**config.mk**
```make
export PLATFORM = asap7
export DESIGN_NAME = seg_scan_ctrl_flat
export DESIGN_NICKNAME = d
export VERILOG_FILES = /design/src/rtl/seg_scan_if.sv /design/src/rtl/seg_scan_ctrl.sv /design/src/flat_wrapper.sv
export SDC_FILE = /design/constraint.sdc
export NUM_CORES = 1
export LEC_CHECK = 0
export BUFFER_PORTS_ARGS = -buffer_cell BUFx4_ASAP7_75t_R
export CORE_MARGIN = 2
export CORE_UTILIZATION = 40
export CORNER = WC
export DETAILED_ROUTE_END_ITERATION = 10
export GPL_ROUTABILITY_DRIVEN = 0
export SKIP_CTS_REPAIR_TIMING = 1
export SYNTH_ARGS = -nofsm -noshare
export SYNTH_HDL_FRONTEND = slang
export SYNTH_SLANG_ARGS = --single-unit
```
**constraint.sdc**
```tcl
# times in ps, capacitances in fF
create_clock -name clk -period 790 [get_ports clk]
set_clock_uncertainty 20 [all_clocks]
set_input_delay 79 -clock clk [delete_from_list [all_inputs] [get_ports clk]]
set_output_delay 79 -clock clk [all_outputs]
set_load 2 [all_outputs]
```
**src/rtl/seg_scan_if.sv**
```systemverilog
// Bus bundle between a display-data source and the seg_scan_ctrl scanner.
// The bright input exists only when SEG_SCAN_DIM_EN is defined.
interface seg_scan_if #(
  parameter int unsigned DIGITS = 4
);
  logic                  enable;
  logic                  load;
  logic [4*DIGITS-1:0]   data_in;
  logic [DIGITS-1:0]     blank_mask;
  logic                  lz_en;
`ifdef SEG_SCAN_DIM_EN
  logic [2:0]            bright;
`endif
  logic [3:0]            code_out;
  logic [DIGITS-1:0]     digit_sel;
  logic                  frame_done;

`ifdef SEG_SCAN_DIM_EN
  modport master (
    output enable, load, data_in, blank_mask, lz_en, bright,
    input  code_out, digit_sel, frame_done
  );
  modport slave (
    input  enable, load, data_in, blank_mask, lz_en, bright,
    output code_out, digit_sel, frame_done
  );
`else
  modport master (
    output enable, load, data_in, blank_mask, lz_en,
    input  code_out, digit_sel, frame_done
  );
  modport slave (
    input  enable, load, data_in, blank_mask, lz_en,
    output code_out, digit_sel, frame_done
  );
`endif
endinterface

```
**src/rtl/seg_scan_ctrl.sv**
```systemverilog
// Time-multiplexed common-anode 7-segment scan controller with double-buffered frames.
// Optional SEG_SCAN_DIM_EN adds a 3-bit bright input that trims each digit's on-time.
module seg_scan_ctrl #(
  parameter int unsigned DIGITS = 4,
  parameter int unsigned DIV    = 50000,
  parameter int unsigned GAP    = 16
) (
  input  logic      clk,
  input  logic      rst_n,
  seg_scan_if.slave bus
);
  localparam int unsigned CMAX = (DIV > GAP) ? DIV : GAP;
  localparam int unsigned CW   = (CMAX > 1) ? $clog2(CMAX) : 1;
  localparam int unsigned IW   = (DIGITS > 1) ? $clog2(DIGITS) : 1;
  localparam int unsigned DW   = 4 * DIGITS;

  typedef enum logic [1:0] {ST_OFF, ST_GAP, ST_DRIVE} state_t;

  state_t            state_q, state_d;
  logic [IW-1:0]     idx_q, idx_d;
  logic [CW-1:0]     cnt_q, cnt_d;
  logic [DW-1:0]     shadow_q, shadow_d;
  logic [DW-1:0]     active_q, active_d;
  logic              pending_q, pending_d;
  logic [3:0]        code_q, code_d;
  logic [DIGITS-1:0] sel_q, sel_d;
  logic              done_q, done_d;

  logic              frame_start;
  logic [DIGITS-1:0] lz_zero;
  logic              tail;
  logic              dark;
  logic              lit;
`ifdef SEG_SCAN_DIM_EN
  logic [31:0]       on_lim;
`endif

  always_ff @(posedge clk) begin
    if (!rst_n) begin
      state_q   <= ST_OFF;
      idx_q     <= '0;
      cnt_q     <= '0;
      shadow_q  <= '1;
      active_q  <= '1;
      pending_q <= 1'b0;
      code_q    <= 4'hF;
      sel_q     <= '1;
      done_q    <= 1'b0;
    end else begin
      state_q   <= state_d;
      idx_q     <= idx_d;
      cnt_q     <= cnt_d;
      shadow_q  <= shadow_d;
      active_q  <= active_d;
      pending_q <= pending_d;
      code_q    <= code_d;
      sel_q     <= sel_d;
      done_q    <= done_d;
    end
  end

  // Next state, buffering, and outputs decoded from the next-state values so they line up with the state register.
  always_comb begin
    state_d     = state_q;
    idx_d       = idx_q;
    cnt_d       = cnt_q;
    shadow_d    = shadow_q;
    active_d    = active_q;
    pending_d   = pending_q;
    frame_start = 1'b0;
    code_d      = 4'hF;
    sel_d       = '1;
    done_d      = 1'b0;
    lz_zero     = '0;
    tail        = 1'b1;
    dark        = 1'b0;
    lit         = 1'b0;
`ifdef SEG_SCAN_DIM_EN
    on_lim      = '0;
`endif

    if (!bus.enable) begin
      state_d = ST_OFF;
      idx_d   = '0;
      cnt_d   = '0;
    end else begin
      case (state_q)
        ST_OFF: begin
          state_d     = ST_GAP;
          idx_d       = '0;
          cnt_d       = '0;
          frame_start = 1'b1;
        end
        ST_GAP: begin
          if (cnt_q == CW'(GAP - 1)) begin
            state_d = ST_DRIVE;
            cnt_d   = '0;
          end else begin
            cnt_d = cnt_q + CW'(1);
          end
        end
        ST_DRIVE: begin
          if (cnt_q == CW'(DIV - 1)) begin
            state_d = ST_GAP;
            cnt_d   = '0;
            if (idx_q == IW'(DIGITS - 1)) begin
              idx_d       = '0;
              frame_start = 1'b1;
            end else begin
              idx_d = idx_q + IW'(1);
            end
          end else begin
            cnt_d = cnt_q + CW'(1);
          end
        end
        default: state_d = ST_OFF;
      endcase
    end

    // A load coinciding with a frame start bypasses the shadow so it shows in this frame.
    if (bus.load) begin
      shadow_d  = bus.data_in;
      pending_d = 1'b1;
    end
    if (frame_start) begin
      if (bus.load) begin
        active_d  = bus.data_in;
        pending_d = 1'b0;
      end else if (pending_q) begin
        active_d  = shadow_q;
        pending_d = 1'b0;
      end
    end

    for (int i = DIGITS - 1; i >= 0; i--) begin
      tail       = tail & (active_d[4*i +: 4] == 4'h0);
      lz_zero[i] = tail;
    end

    dark = bus.blank_mask[idx_d] | (bus.lz_en & (idx_d != '0) & lz_zero[idx_d]);
    lit  = (state_d == ST_DRIVE) & ~dark;
`ifdef SEG_SCAN_DIM_EN
    on_lim = ((32'(bus.bright) + 32'd1) * 32'(DIV)) >> 3;
    lit    = lit & (32'(cnt_d) < on_lim);
`endif
    if (lit) begin
      sel_d  = ~(DIGITS'(1) << idx_d);
      code_d = active_d[{idx_d, 2'b00} +: 4];
    end
    done_d = (state_d == ST_DRIVE) && (idx_d == IW'(DIGITS - 1)) && (cnt_d == CW'(DIV - 1));
  end

  assign bus.code_out   = code_q;
  assign bus.digit_sel  = sel_q;
  assign bus.frame_done = done_q;

endmodule

```
**src/flat_wrapper.sv**
```systemverilog
// flat-port wrapper written by rule: the top's interface ports become plain ports
module seg_scan_ctrl_flat 
#(
  parameter int unsigned DIGITS = 4,
  parameter int unsigned DIV    = 50000,
  parameter int unsigned GAP    = 16
)
  (clk, rst_n, bus_enable, bus_load, bus_data_in, bus_blank_mask, bus_lz_en, bus_code_out, bus_digit_sel, bus_frame_done);
  seg_scan_if #(.DIGITS(DIGITS)) bus_i ();
  input  logic clk;
  input  logic rst_n;
  input wire logic [$bits(bus_i.enable)-1:0] bus_enable;
  input wire logic [$bits(bus_i.load)-1:0] bus_load;
  input wire logic [$bits(bus_i.data_in)-1:0] bus_data_in;
  input wire logic [$bits(bus_i.blank_mask)-1:0] bus_blank_mask;
  input wire logic [$bits(bus_i.lz_en)-1:0] bus_lz_en;
  output wire logic [$bits(bus_i.code_out)-1:0] bus_code_out;
  output wire logic [$bits(bus_i.digit_sel)-1:0] bus_digit_sel;
  output wire logic [$bits(bus_i.frame_done)-1:0] bus_frame_done;
  assign bus_i.enable = bus_enable;
  assign bus_i.load = bus_load;
  assign bus_i.data_in = bus_data_in;
  assign bus_i.blank_mask = bus_blank_mask;
  assign bus_i.lz_en = bus_lz_en;
  assign bus_code_out = bus_i.code_out;
  assign bus_digit_sel = bus_i.digit_sel;
  assign bus_frame_done = bus_i.frame_done;
  seg_scan_ctrl #(.DIGITS(DIGITS), .DIV(DIV), .GAP(GAP)) u_core (.clk(clk), .rst_n(rst_n), .bus(bus_i));
endmodule
```
* Yosys cells after proc, flatten, opt, wreduce, memory -nomap -nowiden
Index checks and enable logic that the tools add are counted.
** Storage, ports and cells
- ROM bits :: 0
- RAM bits :: 0
- Memories :: 0
- Input bits :: 25
- Register bits after elaboration :: 62
- Output and inout port bits :: 9
- Latch bits :: 0
- Word-level logic and storage cells :: 67
** Cells by class
- Magnitude comparators :: 1
- Equality and inequality tests :: 8
- Divide/modulo/power cells :: 0
- Shift operators :: 2
- Add/sub/neg operators :: 2
- Multiply operators :: 0
- Multiplexer cells :: 27
- Reduce and logical (&&, ||, !) cells :: 9
- Bitwise operators :: 9
** Operators by type and width (count)
- 2-to-1 mux 16 bit :: 6
- one-hot mux 16 bit (3 select lines) :: 1
- == test 16 bit, second input constant :: 2
- adder 16 x 1 -> 16 bit, second input constant :: 1
- == test 16 x 4 -> 1 bit, second input constant :: 1
- logical NOT 4 bit :: 4
- indexed part select 16 x 5 -> 4 bit :: 1
- 2-to-1 mux 2 bit :: 6
- 2-to-1 mux 1 bit :: 9
- == test 2 bit, second input constant :: 4
- bitwise AND 1 bit :: 6
- one-hot mux 2 bit (3 select lines) :: 1
- binary-select mux 1 bit (select 2 bit) :: 2
- NOT 4 bit :: 1
- one-hot mux 2 bit (2 select lines) :: 1
- left shift 1 x 2 -> 4 bit, first input constant :: 1
- < comparator 2 x 3 -> 1 bit, second input constant :: 1
- adder 2 x 1 -> 2 bit, second input constant :: 1
- == test 2 x 1 -> 1 bit, second input constant :: 1
- logical AND 1 bit :: 2
- logical NOT 2 bit :: 1
- one-hot mux 1 bit (2 select lines) :: 1
- AND reduction 2 bit :: 1
- nonzero test 2 bit :: 1
- other kinds (2) :: 2

* Longest topological paths before layout
Gate-level depths: netlist of run 1.
- Word-level depth :: 17
- Gate-level depth with buffers :: 11

* Least setup slack after synthesis of run 1
OpenSTA, ideal clock, no wires.
- Path type :: register -> register
- Start point :: reg u_core.cnt_q[0]
- End point :: reg u_core.sel_q[2] (netlist: u_core.bus.digit_sel[2])
- Path slack :: 149.9 ps
- Stages on the path, launching flop included :: 11
- Arrival :: 592.2 ps
- Path buffers :: 2
- Path through :: DFFHQNx1 -> OR4x1 -> OR5x1 -> BUFx6f -> OR5x1 -> NAND3x1 -> BUFx6f -> AND3x1 -> AO211x2 -> AO31x2 -> OR3x2
** Between the ends
- Word-level cells in the longest chain between the ends :: 16
** RTL lines
- start, declared :: RTL line seg_scan_ctrl.sv:21 : logic [CW-1:0] cnt_q, cnt_d;
- start signal, assigned :: RTL line seg_scan_ctrl.sv:52 : cnt_q <= cnt_d;
- == test 16 bit :: RTL line seg_scan_ctrl.sv:103 : if (cnt_q == CW'(DIV - 1)) begin
- 2-to-1 mux 1 bit :: RTL line seg_scan_ctrl.sv:103
- one-hot mux 1 bit (2 select lines) :: RTL line seg_scan_ctrl.sv:87 : case (state_q)
- 2-to-1 mux 1 bit :: RTL line seg_scan_ctrl.sv:82 : if (!bus.enable) begin
- 2-to-1 mux 16 bit :: RTL line seg_scan_ctrl.sv:125 : if (frame_start) begin
- logical NOT 4 bit :: RTL line seg_scan_ctrl.sv:136 : tail = tail & (active_d[4*i +: 4] == 4'h0);
- bitwise AND 1 bit (3 in series) :: RTL line seg_scan_ctrl.sv:136
- binary-select mux 1 bit (select 2 bit) :: RTL line seg_scan_ctrl.sv:140 : dark = bus.blank_mask[idx_d] | (bus.lz_en & (idx_d != '0) & lz_zero[idx_d]);
- 2-to-1 mux 1 bit (implied by the code) :: RTL line seg_scan_ctrl.sv:140
- bitwise AND 1 bit :: RTL line seg_scan_ctrl.sv:140
- bitwise OR 1 bit :: RTL line seg_scan_ctrl.sv:140
- NOT 1 bit :: RTL line seg_scan_ctrl.sv:141 : lit = (state_d == ST_DRIVE) & ~dark;
- bitwise AND 1 bit :: RTL line seg_scan_ctrl.sv:141
- AND reduction 2 bit (no source line)
- end signal, assigned :: RTL line seg_scan_ctrl.sv:57 : sel_q <= sel_d;
- end, declared :: RTL line seg_scan_ctrl.sv:26 : logic [DIGITS-1:0] sel_q, sel_d;
Several ways; a longest one is shown, not always the timed one. The select of a mux whose other input is x is not followed.
A chain may end at the register's enable or synchronous reset.

* Worst setup path after layout of run 1
- Start point :: reg u_core.cnt_q[0]
- End point :: reg u_core.sel_q[3] (netlist: u_core.bus.digit_sel[3])
The elaborated chain is that of the path after synthesis.

==> impl_metrics.toml, run 1 <==
[setup_path]
cp.arrival_ps = 741
path_cells = "OR4x1 > OR5x1 > OR5x1 > NAND3x1 > AND3x1 > AO211x2 > AO31x2 > OR3x2"
worst_ep_required_time_ps = 839
timing.rr.start = "u_core.cnt_q[0]"
critical_path_class = "flop to flop"
worst_path_most_repeated_cell = "OR5x1"
slowest_delay_ps = 107
crit_fanout = 11
crit_slowest_cell = "DFFHQNx1"
rrSetupSlack_ps = 98
crit_path_start = "u_core.cnt_q[0]"
end_kind = "flop"
crit_path_start_kind = "flop"

[layout]
post-route-util_pct = 46.38
stdcell_area_sq_um = 55.45
fin_nets = 444
fillers = 633
fin_cells = 503
syn_to_final_growth_pct = 11.89
layout-drive-gt1-share_pct = 28.13
n_antenna_cell = 0
multi_input_area_sq_um = 27.75
regArea_sq_um = 18.08

[detailed_routing]
antenna_left = 0
drc_errors = 0
top_layer = "M5"
vias = 3307
wirelength_um = 909
wl_m3_um = 365
post_drt_wl_per_cell_um = 1.807
drt_iter0_drc = 60
firstDrtPassIters = 3
wirelength_m2_um = 448
wl_m4_um = 60
via_per_inst = 6.575

[placement]
dp_hpwl_um = 691.2
numPortBuffers = 33
dpl-instance-area_sq_um = 53.46
dp_cells = 488

[clock_tree]
clock_latency_ps = 89
cts.clk_slew.worst_paths_ps = 31
cts.sink_count = 62
cts_tree = "built"
h-tree-depth = 3
cts_root_buffer = "BUFx4"
cts_buffers = 9
cts-root-to-sink-buffers = 2

[global_routing]
grt_pass1_vias = 3016
grt_max_degree = 41
grt_use_total_pct = 4.942
overflow = 0
grt_pass1_wl_um = 1488

[synth]
synth.net_count = 422
synth.distinct_cells = 41
synth_xor_area_share_pct = 1.942
ys_seq_area_share_pct = 36.48
postSynthAreaPerCell_sq_um = 0.1248
netlist_area_sq_um = 49.56
synthAdderAreaFrac_pct = 0
synth_compound_area_share_pct = 19.39
synth-simple-area-share_pct = 34.66
synthFlopType = "DFFHQNx1"
syn_inst = 397
ys_ff_latch = 62
async_reset_ff_share_pct = 0
ys_warn_count = 1
synth_comb_area_leader = "simple AND/OR/NAND/NOR gates"

[min_path]
min_from = "bus_data_in[4]"
min_path_type = "input port to flop"

[timing]
report.final.slew_viol_count = 0
setup_viol = 0
tightest_slew_ps = 178.3
maxSlewHeadroom_pct = 44.29
period_minus_slack_ps = 692.0
finalSetupTns_ps = 0
hold_viol = 0
timing.final.crit_share_pct = 87.60
fmax_mhz = 1445
rsz0062_at_grt = "no"

[pwr]
vdd_drop_max_v = 0.001630
finalPower_uw = 157.2
p_leak_uw = 0.6745
p_per_area_nw_per_um2 = 2836

[floorplan]
ios = 34
fp-row-count = 40
core_area_sq_um = 119.6
dieArea_sq_um = 228.9
die_w_um = 15.13
initial_core_util_pct = 41.45
die_y_um = 15.13

[run_status]
status = "finished clean"

[flow_run]
cap_violations = 0
[critical path, delay by kind of cell (launching register included)]
kind | cells | cell delay, ps
AO/OA/AOI/OAI | 2 | 90
flip-flops | 1 | 107
AND/OR/NAND/NOR | 6 | 454
[cells in the final DEF, fill, tap and decap left out, types with 4 or more instances in the layout]
cell type  count
OR4x1          5
NOR2x1        12
AND3x1        29
AOI21x1        6
OR2x2          8
OR3x2          6
AND2x2        14
AND4x1         6
BUFx4         42
OA211x2        8
OA21x2        12
OR3x1         13
XNOR2x2        5
AND5x1         5
OAI21x1       20
INVx1         37
AO21x1        19
DFFHQNx1      62
OR5x1          4
NAND2x1       71
[power breakdown]
group / internal [uW] / switching, uW / leakage, uW
sequential: 75.7 / 1.27 / 0.189
combinational: 8.16 / 9.67 / 0.450
clock: 35.8 / 26.0 / 0.0357
total: 120 / 36.9 / 0.674
[cell type report]
cell class,count,area share (%)
clock buffers,14,3.445
well taps,80,4.207
clock inverters,1,0.1315
inverters,38,3.024
multi-input cells,272,50.04
flip-flops and latches,62,32.61
repair buffers,36,6.547
[per-stage QoR]
step / setup WS (ps) / hold WS (ps)
global placement: 111.2 / 69.71
floorplan: 149.9 / 66.93
global route: 76.78 / 1.290
CTS: 99.09 / 5.957
finish: 97.97 / 8.979
detailed placement: 97.39 / 71.01
[synthesized netlist by cell type (all sizes together), types with 2 or more instances]
library cell	n	share of area (%)
AND2	15	2.8
AND3	29	5.1
AND4	7	1.5
AND5	5	1.2
AO21	20	3.6
AO22	3	0.79
AO31	2	0.94
AO32	3	0.71
AOI21	6	1.4
AOI211	2	0.71
BUF	25	4.2
DFFHQN	62	36
INV	38	3.4
NAND2	71	13
NAND3	2	0.65
NOR2	12	2.1
NOR3	2	0.65
OA21	12	2.5
OA211	8	1.9
OAI21	20	4.7
OR2	11	2.1
OR3	19	3.5
OR4	6	1.3
OR5	5	1.2
XNOR2	5	1.6
[final timing paths]
check	endpoint	cells after the start
min	u_core.shadow_q[4]	3
min reg2reg	u_core.shadow_q[14]	3
max reg2reg	u_core.bus.digit_sel[3]	8
max	u_core.bus.digit_sel[3]	8
[cells by family (layout without fill, tap and decap cells)]
family	count (synthesis)	count (layout)
xor+xnor	6	6
compound gates	82	82
buf+inv	63	89
flops	62	62
simple gates	184	184
[state kept, by name, indices dropped and copies added (netlist names)]
signal and count:
u_core.active_q 16, u_core.idx_q 2, u_core.shadow_q 16, u_core.bus.code_out 4, u_core.cnt_q 16, u_core.bus.digit_sel 4, u_core.bus.frame_done 1, u_core.pending_q 1
u_core.state_q 2
[per-layer routing]
| metal | global-route usage, % | vias to the layer above |
|---|---|---|
| M1 | - | 1395 |
| M2 | 12.81 | 1782 |
| M3 | 7.884 | 108 |
| M4 | 1.527 | 22 |
| M5 | 2.176 | 0 |
| M6 | 0 | 0 |
| M7 | 0 | - |
No activity file was read; power rests on OpenSTA's default activity.
==> run 2: changes to the inputs <==
--- a/config.mk
+++ b/config.mk
@@ -9,8 +9,10 @@
 export CORE_MARGIN = 2
 export CORE_UTILIZATION = 40
 export CORNER = WC
+export CTS_BUF_LIST = BUFx2_ASAP7_75t_R
 export DETAILED_ROUTE_END_ITERATION = 10
 export GPL_ROUTABILITY_DRIVEN = 0
+export RECOVER_POWER = 100
 export SKIP_CTS_REPAIR_TIMING = 1
 export SYNTH_ARGS = -nofsm -noshare
 export SYNTH_HDL_FRONTEND = slang
==> constraint.sdc (replaced) <==
# times in ps, capacitances in fF
create_clock -name clk -period 623 [get_ports clk]
set_clock_uncertainty 20 [all_clocks]
set_input_delay 62.3 -clock clk [delete_from_list [all_inputs] [get_ports clk]]
set_output_delay 62.3 -clock clk [all_outputs]
set_load 2 [all_outputs]
==> impl_metrics.toml, run 2 (synthesis results as in run 1) <==
[setup_path]
worst_ep_required_time_ps = 678
crit_path_start_kind = "flop"
end_kind = "flop"
rr_worst_depth = 8
crit_fanout = 5
timing.rr.start = "u_core.cnt_q[3]"
rrSetupSlack_ps = 17
critical_path_class = "flop to flop"
r2r-end = "u_core.bus.frame_done"
cp.arrival_ps = 661

[clock_tree]
clock_latency_ps = 96
cts-root-to-sink-buffers = 2
cts_tree = "built"
cts_root_buffer = "BUFx2"
cts.clk_slew.worst_paths_ps = 53
cts.sink_count = 62
h-tree-depth = 3
cts_buffers = 9

[timing]
maxSlewHeadroom_pct = 46.13
rsz0062_at_grt = "no"
setup_viol = 0
report.final.slew_viol_count = 0
timing.final.crit_share_pct = 97.34
tightest_slew_ps = 172.4
hold_viol = 0
fmax_mhz = 1649
period_minus_slack_ps = 606.4
finalSetupTns_ps = 0

[layout]
layout-drive-gt1-share_pct = 35.65
fillers = 665
fin_cells = 554
final_cell_mix = "NAND2x1, BUFx2, DFFHQNx1, INVx1, BUFx4"
layout_commonest_cell = "NAND2x1"
largestRegisters = "u_core.active_q: 16 flops, u_core.cnt_q: 16 flops, u_core.shadow_q: 16 flops"
syn_to_final_growth_pct = 17.39
n_antenna_cell = 0
fin_nets = 494
post-route-util_pct = 48.66

[global_routing]
overflow = 0
grt_pass1_wl_um = 1554
grt_max_degree = 41
grt_use_total_pct = 5.185
grt_pass1_vias = 3186

[detailed_routing]
wirelength_m2_um = 459
vias = 3557
wl_m4_um = 68
drc_errors = 0
post_drt_wl_per_cell_um = 1.729
drt_iter0_drc = 57
wl_m3_um = 401
antenna_left = 0
via_per_inst = 6.421
firstDrtPassIters = 4
wirelength_um = 958

[floorplan]
initial_core_util_pct = 41.45
die_w_um = 15.13
fp-row-count = 40
dieArea_sq_um = 228.9
die_y_um = 15.13
ios = 34
core_area_sq_um = 119.6

[pwr]
vdd_drop_max_v = 0.001735
finalPower_uw = 172.0
p_per_area_nw_per_um2 = 2957
p_leak_uw = 0.7164

[min_path]
min_from = "bus_data_in[2]"
whs_path_depth = 4
min_path_type = "input port to flop"
hold_end = "u_core.shadow_q[2]"

[placement]
dp_cells = 513
dp_hpwl_um = 737.2
numPortBuffers = 33

[flow_run]
cap_violations = 0

[run_status]
status = "finished clean"
==> run 2: cell types whose count changed in the layout (fill, tap and decap cells not counted), sizes merged <==
cell / before / now
INV: 39 / 45
BUF: 50 / 95
==> run 2: worst max-delay path by stage <==
stage               cells past startpoint             start                       to
finish                                  8   u_core.cnt_q[3]    u_core.bus.frame_done
global placement                        8   u_core.cnt_q[3]    u_core.bus.frame_done
floorplan                              10   u_core.cnt_q[0]  u_core.bus.digit_sel[2]
CTS                                     8   u_core.cnt_q[3]    u_core.bus.frame_done
detailed placement                      8   u_core.cnt_q[3]    u_core.bus.frame_done
global route                            8  u_core.cnt_q[11]  u_core.bus.digit_sel[2]
==> run 2: worst max-delay path, stage by stage, from the launching register on <==
cell and delay [ps]:
DFFHQNx1 88, OR4x1 76, OR4x2 85, OR5x1 77
XNOR2x2 52, AND4x1 46, AND4x1 43, AND5x1 61
AND3x1 38
==> run 2: layout make-up <==
class | instances | area (sq um) | share of cell area [%]
clock inverter | 7 | 0.4811 | 0.8271
tap | 80 | 2.333 | 4.010
timing repair buffer | 86 | 7.217 | 12.41
sequential | 62 | 18.08 | 31.08
multi-input combinational | 272 | 27.75 | 47.69
inverter | 38 | 1.662 | 2.857
clock buffer | 9 | 0.6561 | 1.128
==> run 2: per-layer routing <==
layer  vias up  global-route usage, %  share of wire (%)
M1        1496                      -                  -
M2        1895                  13.51                 48
M3         141                  8.548                 42
M4          25                  1.750                7.1
M5           0                  1.685                3.0
M6           0                      0                  0
M7           -                      0                  0
==> run 2: report_power, final <==
group	leakage [uW]	switching [uW]	internal, uW
Combinational	0.512	12.9	12.1
Clock	0.0152	34.9	14.5
Sequential	0.189	1.47	95.4
Total	0.716	49.2	122
==> run 2: metrics by stage <==
stage / hold WS, ps / worst slack (ps) / area, sq um
detailed placement: 71.28 / 10.74 / 55.33
CTS: -25.42 / 3.876 / 56.47
global route: 0.5693 / 0.6785 / 58.17
finish: 9.543 / 16.57 / 58.17
global placement: 70.15 / 16.07 / 55.33
floorplan: 50.23 / -4.428 / 49.56
==> run 3: changes to the inputs <==
--- a/config.mk
+++ b/config.mk
@@ -7,11 +7,12 @@
 export LEC_CHECK = 0
 export BUFFER_PORTS_ARGS = -buffer_cell BUFx4_ASAP7_75t_R
 export CORE_MARGIN = 2
-export CORE_UTILIZATION = 40
+export CORE_UTILIZATION = 50
 export CORNER = WC
-export CTS_BUF_LIST = BUFx2_ASAP7_75t_R
+export CTS_BUF_LIST = BUFx4_ASAP7_75t_R BUFx8_ASAP7_75t_R
 export DETAILED_ROUTE_END_ITERATION = 10
 export GPL_ROUTABILITY_DRIVEN = 0
+export PLACE_DENSITY = 0.73
 export RECOVER_POWER = 100
 export SKIP_CTS_REPAIR_TIMING = 1
 export SYNTH_ARGS = -nofsm -noshare
==> impl_metrics.toml, run 3 (synthesis results as in run 1) <==
[clock_tree]
clock_latency_ps = 91
h-tree-depth = 3
cts_buffers = 9
cts-root-to-sink-buffers = 2
cts.clk_slew.worst_paths_ps = 31
cts_root_buffer = "BUFx4"
cts.sink_count = 62
cts_tree = "built"

[setup_path]
critical_path_class = "flop to flop"
worst_path_most_repeated_cell = "AND4x1"
path_cells = "OR4x1 > OR4x2 > OR5x1 > XNOR2x2 > AND4x1 > AND4x1 > AND5x1 > AND3x1"
end_kind = "flop"
crit_slowest_cell = "OR4x2"
slowest_delay_ps = 87
worst_ep_required_time_ps = 673
crit_family = "simple AND/OR/NAND/NOR gates"
critical_path_buf_inv_count = 0
crit_path_start_kind = "flop"
cp.arrival_ps = 656
crit_fanout = 5

[global_routing]
grt_pass1_wl_um = 1523
grtUsagem2_pct = 15.01
grt_max_degree = 41
overflow = 0
grtUsagem3_pct = 9.997
grt_pass1_vias = 3186
grt_use_total_pct = 5.847
top_usage_layer = "M2"
grt_use_m4_pct = 2.021

[layout]
final_cell_mix = "NAND2x1, DFFHQNx1, BUFx4, BUFx2, INVx1"
n_antenna_cell = 0
syn_to_final_growth_pct = 16.06
fillers = 513
layout-drive-gt1-share_pct = 33.84
fin_cells = 533
largestRegisters = "u_core.active_q: 16 flops, u_core.cnt_q: 16 flops, u_core.shadow_q: 16 flops"
fin_nets = 481
layout_commonest_cell = "NAND2x1"

[detailed_routing]
antenna_left = 0
drc_errors = 0
wirelength_um = 919
post_drt_wl_per_cell_um = 1.724
drt_iter0_drc = 103
vias = 3505
via_per_inst = 6.576
firstDrtPassIters = 4

[run_status]
status = "finished clean"

[floorplan]
ios = 34
fp-row-count = 36
die_w_um = 13.96
dieArea_sq_um = 194.7
initial_core_util_pct = 51.59
die_y_um = 13.96
core_area_sq_um = 96.05

[timing]
rsz0062_at_grt = "no"
timing.final.crit_share_pct = 97.32
tightest_slew_ps = 175.7
maxSlewHeadroom_pct = 45.09
fmax_mhz = 1649
setup_viol = 0
hold_slack_ps = 3.279
hold_viol = 0
report.final.slew_viol_count = 0
period_minus_slack_ps = 606.3

[flow_run]
cap_violations = 0

[placement]
dp_hpwl_um = 703.1
numPortBuffers = 33
dp_cells = 502

[pwr]
p_leak_uw = 0.7136
p_per_area_nw_per_um2 = 3261
vdd_drop_max_v = 0.001577

[min_path]
min_path_type = "input port to flop"
==> run 3: changes by cell type in the layout (fill, tap and decap cells not counted) <==
| cell | delta |
|---|---|
| BUFx2 | -22 |
| BUFx4 | +10 |
| INVx2 | -4 |
| INVx3 | +2 |
| BUFx3 | -1 |
| BUFx6f | +1 |
| BUFx8 | +1 |
| INVx4 | -1 |
| INVx5 | +1 |
==> run 3: power breakdown <==
group          internal [uW]  switching, uW
sequential              95.8           1.41
clock                   29.7           35.3
combinational           11.7           12.9
total                    137           49.6
==> run 3: cell type report <==
type                            instances  area, sq um  area share, %
Clock inverter                          5       0.4082         0.7098
Timing Repair Buffer                   73        6.328          11.00
Sequential cell                        62        18.08          31.43
Clock buffer                           11        1.196          2.079
Inverter                               38        1.662          2.890
Tap cell                               72        2.100          3.650
Multi-Input combinational cell        272        27.75          48.24
==> run 3: final timing paths <==
path / startpoint / to / slack, ps / depth (start not counted)
worst min register to register: u_core.shadow_q[2] / u_core.shadow_q[2] / 70 / 3
worst max-delay path: u_core.cnt_q[1] / u_core.bus.frame_done / 17 / 8
worst min-delay path: bus_enable / u_core.state_q[0] / 3 / 2
worst max register to register: u_core.cnt_q[1] / u_core.bus.frame_done / 17 / 8
==> run 3: routing by layer <==
metal | up-vias | routed length, um
M1 | 1470 | -
M2 | 1883 | 424
M3 | 128 | 404
M4 | 24 | 61
M5 | 0 | 28
M6 | 0 | 0
M7 | - | 0
==> run 3: stage by stage <==
step                setup slack (ps)  util [%]  total power [uW]  cell area, sq um  setup TNS [ps]
finish                         16.67     59.88             187.6             57.52               0
global route                   1.941     59.88             192.8             57.52               0
detailed placement             11.85     57.12             124.7             54.86               0
global placement               18.10     57.12             124.4             54.86               0
CTS                            10.92     58.79             187.0             56.47               0
floorplan                     -4.428         -             118.9             49.56          -26.31
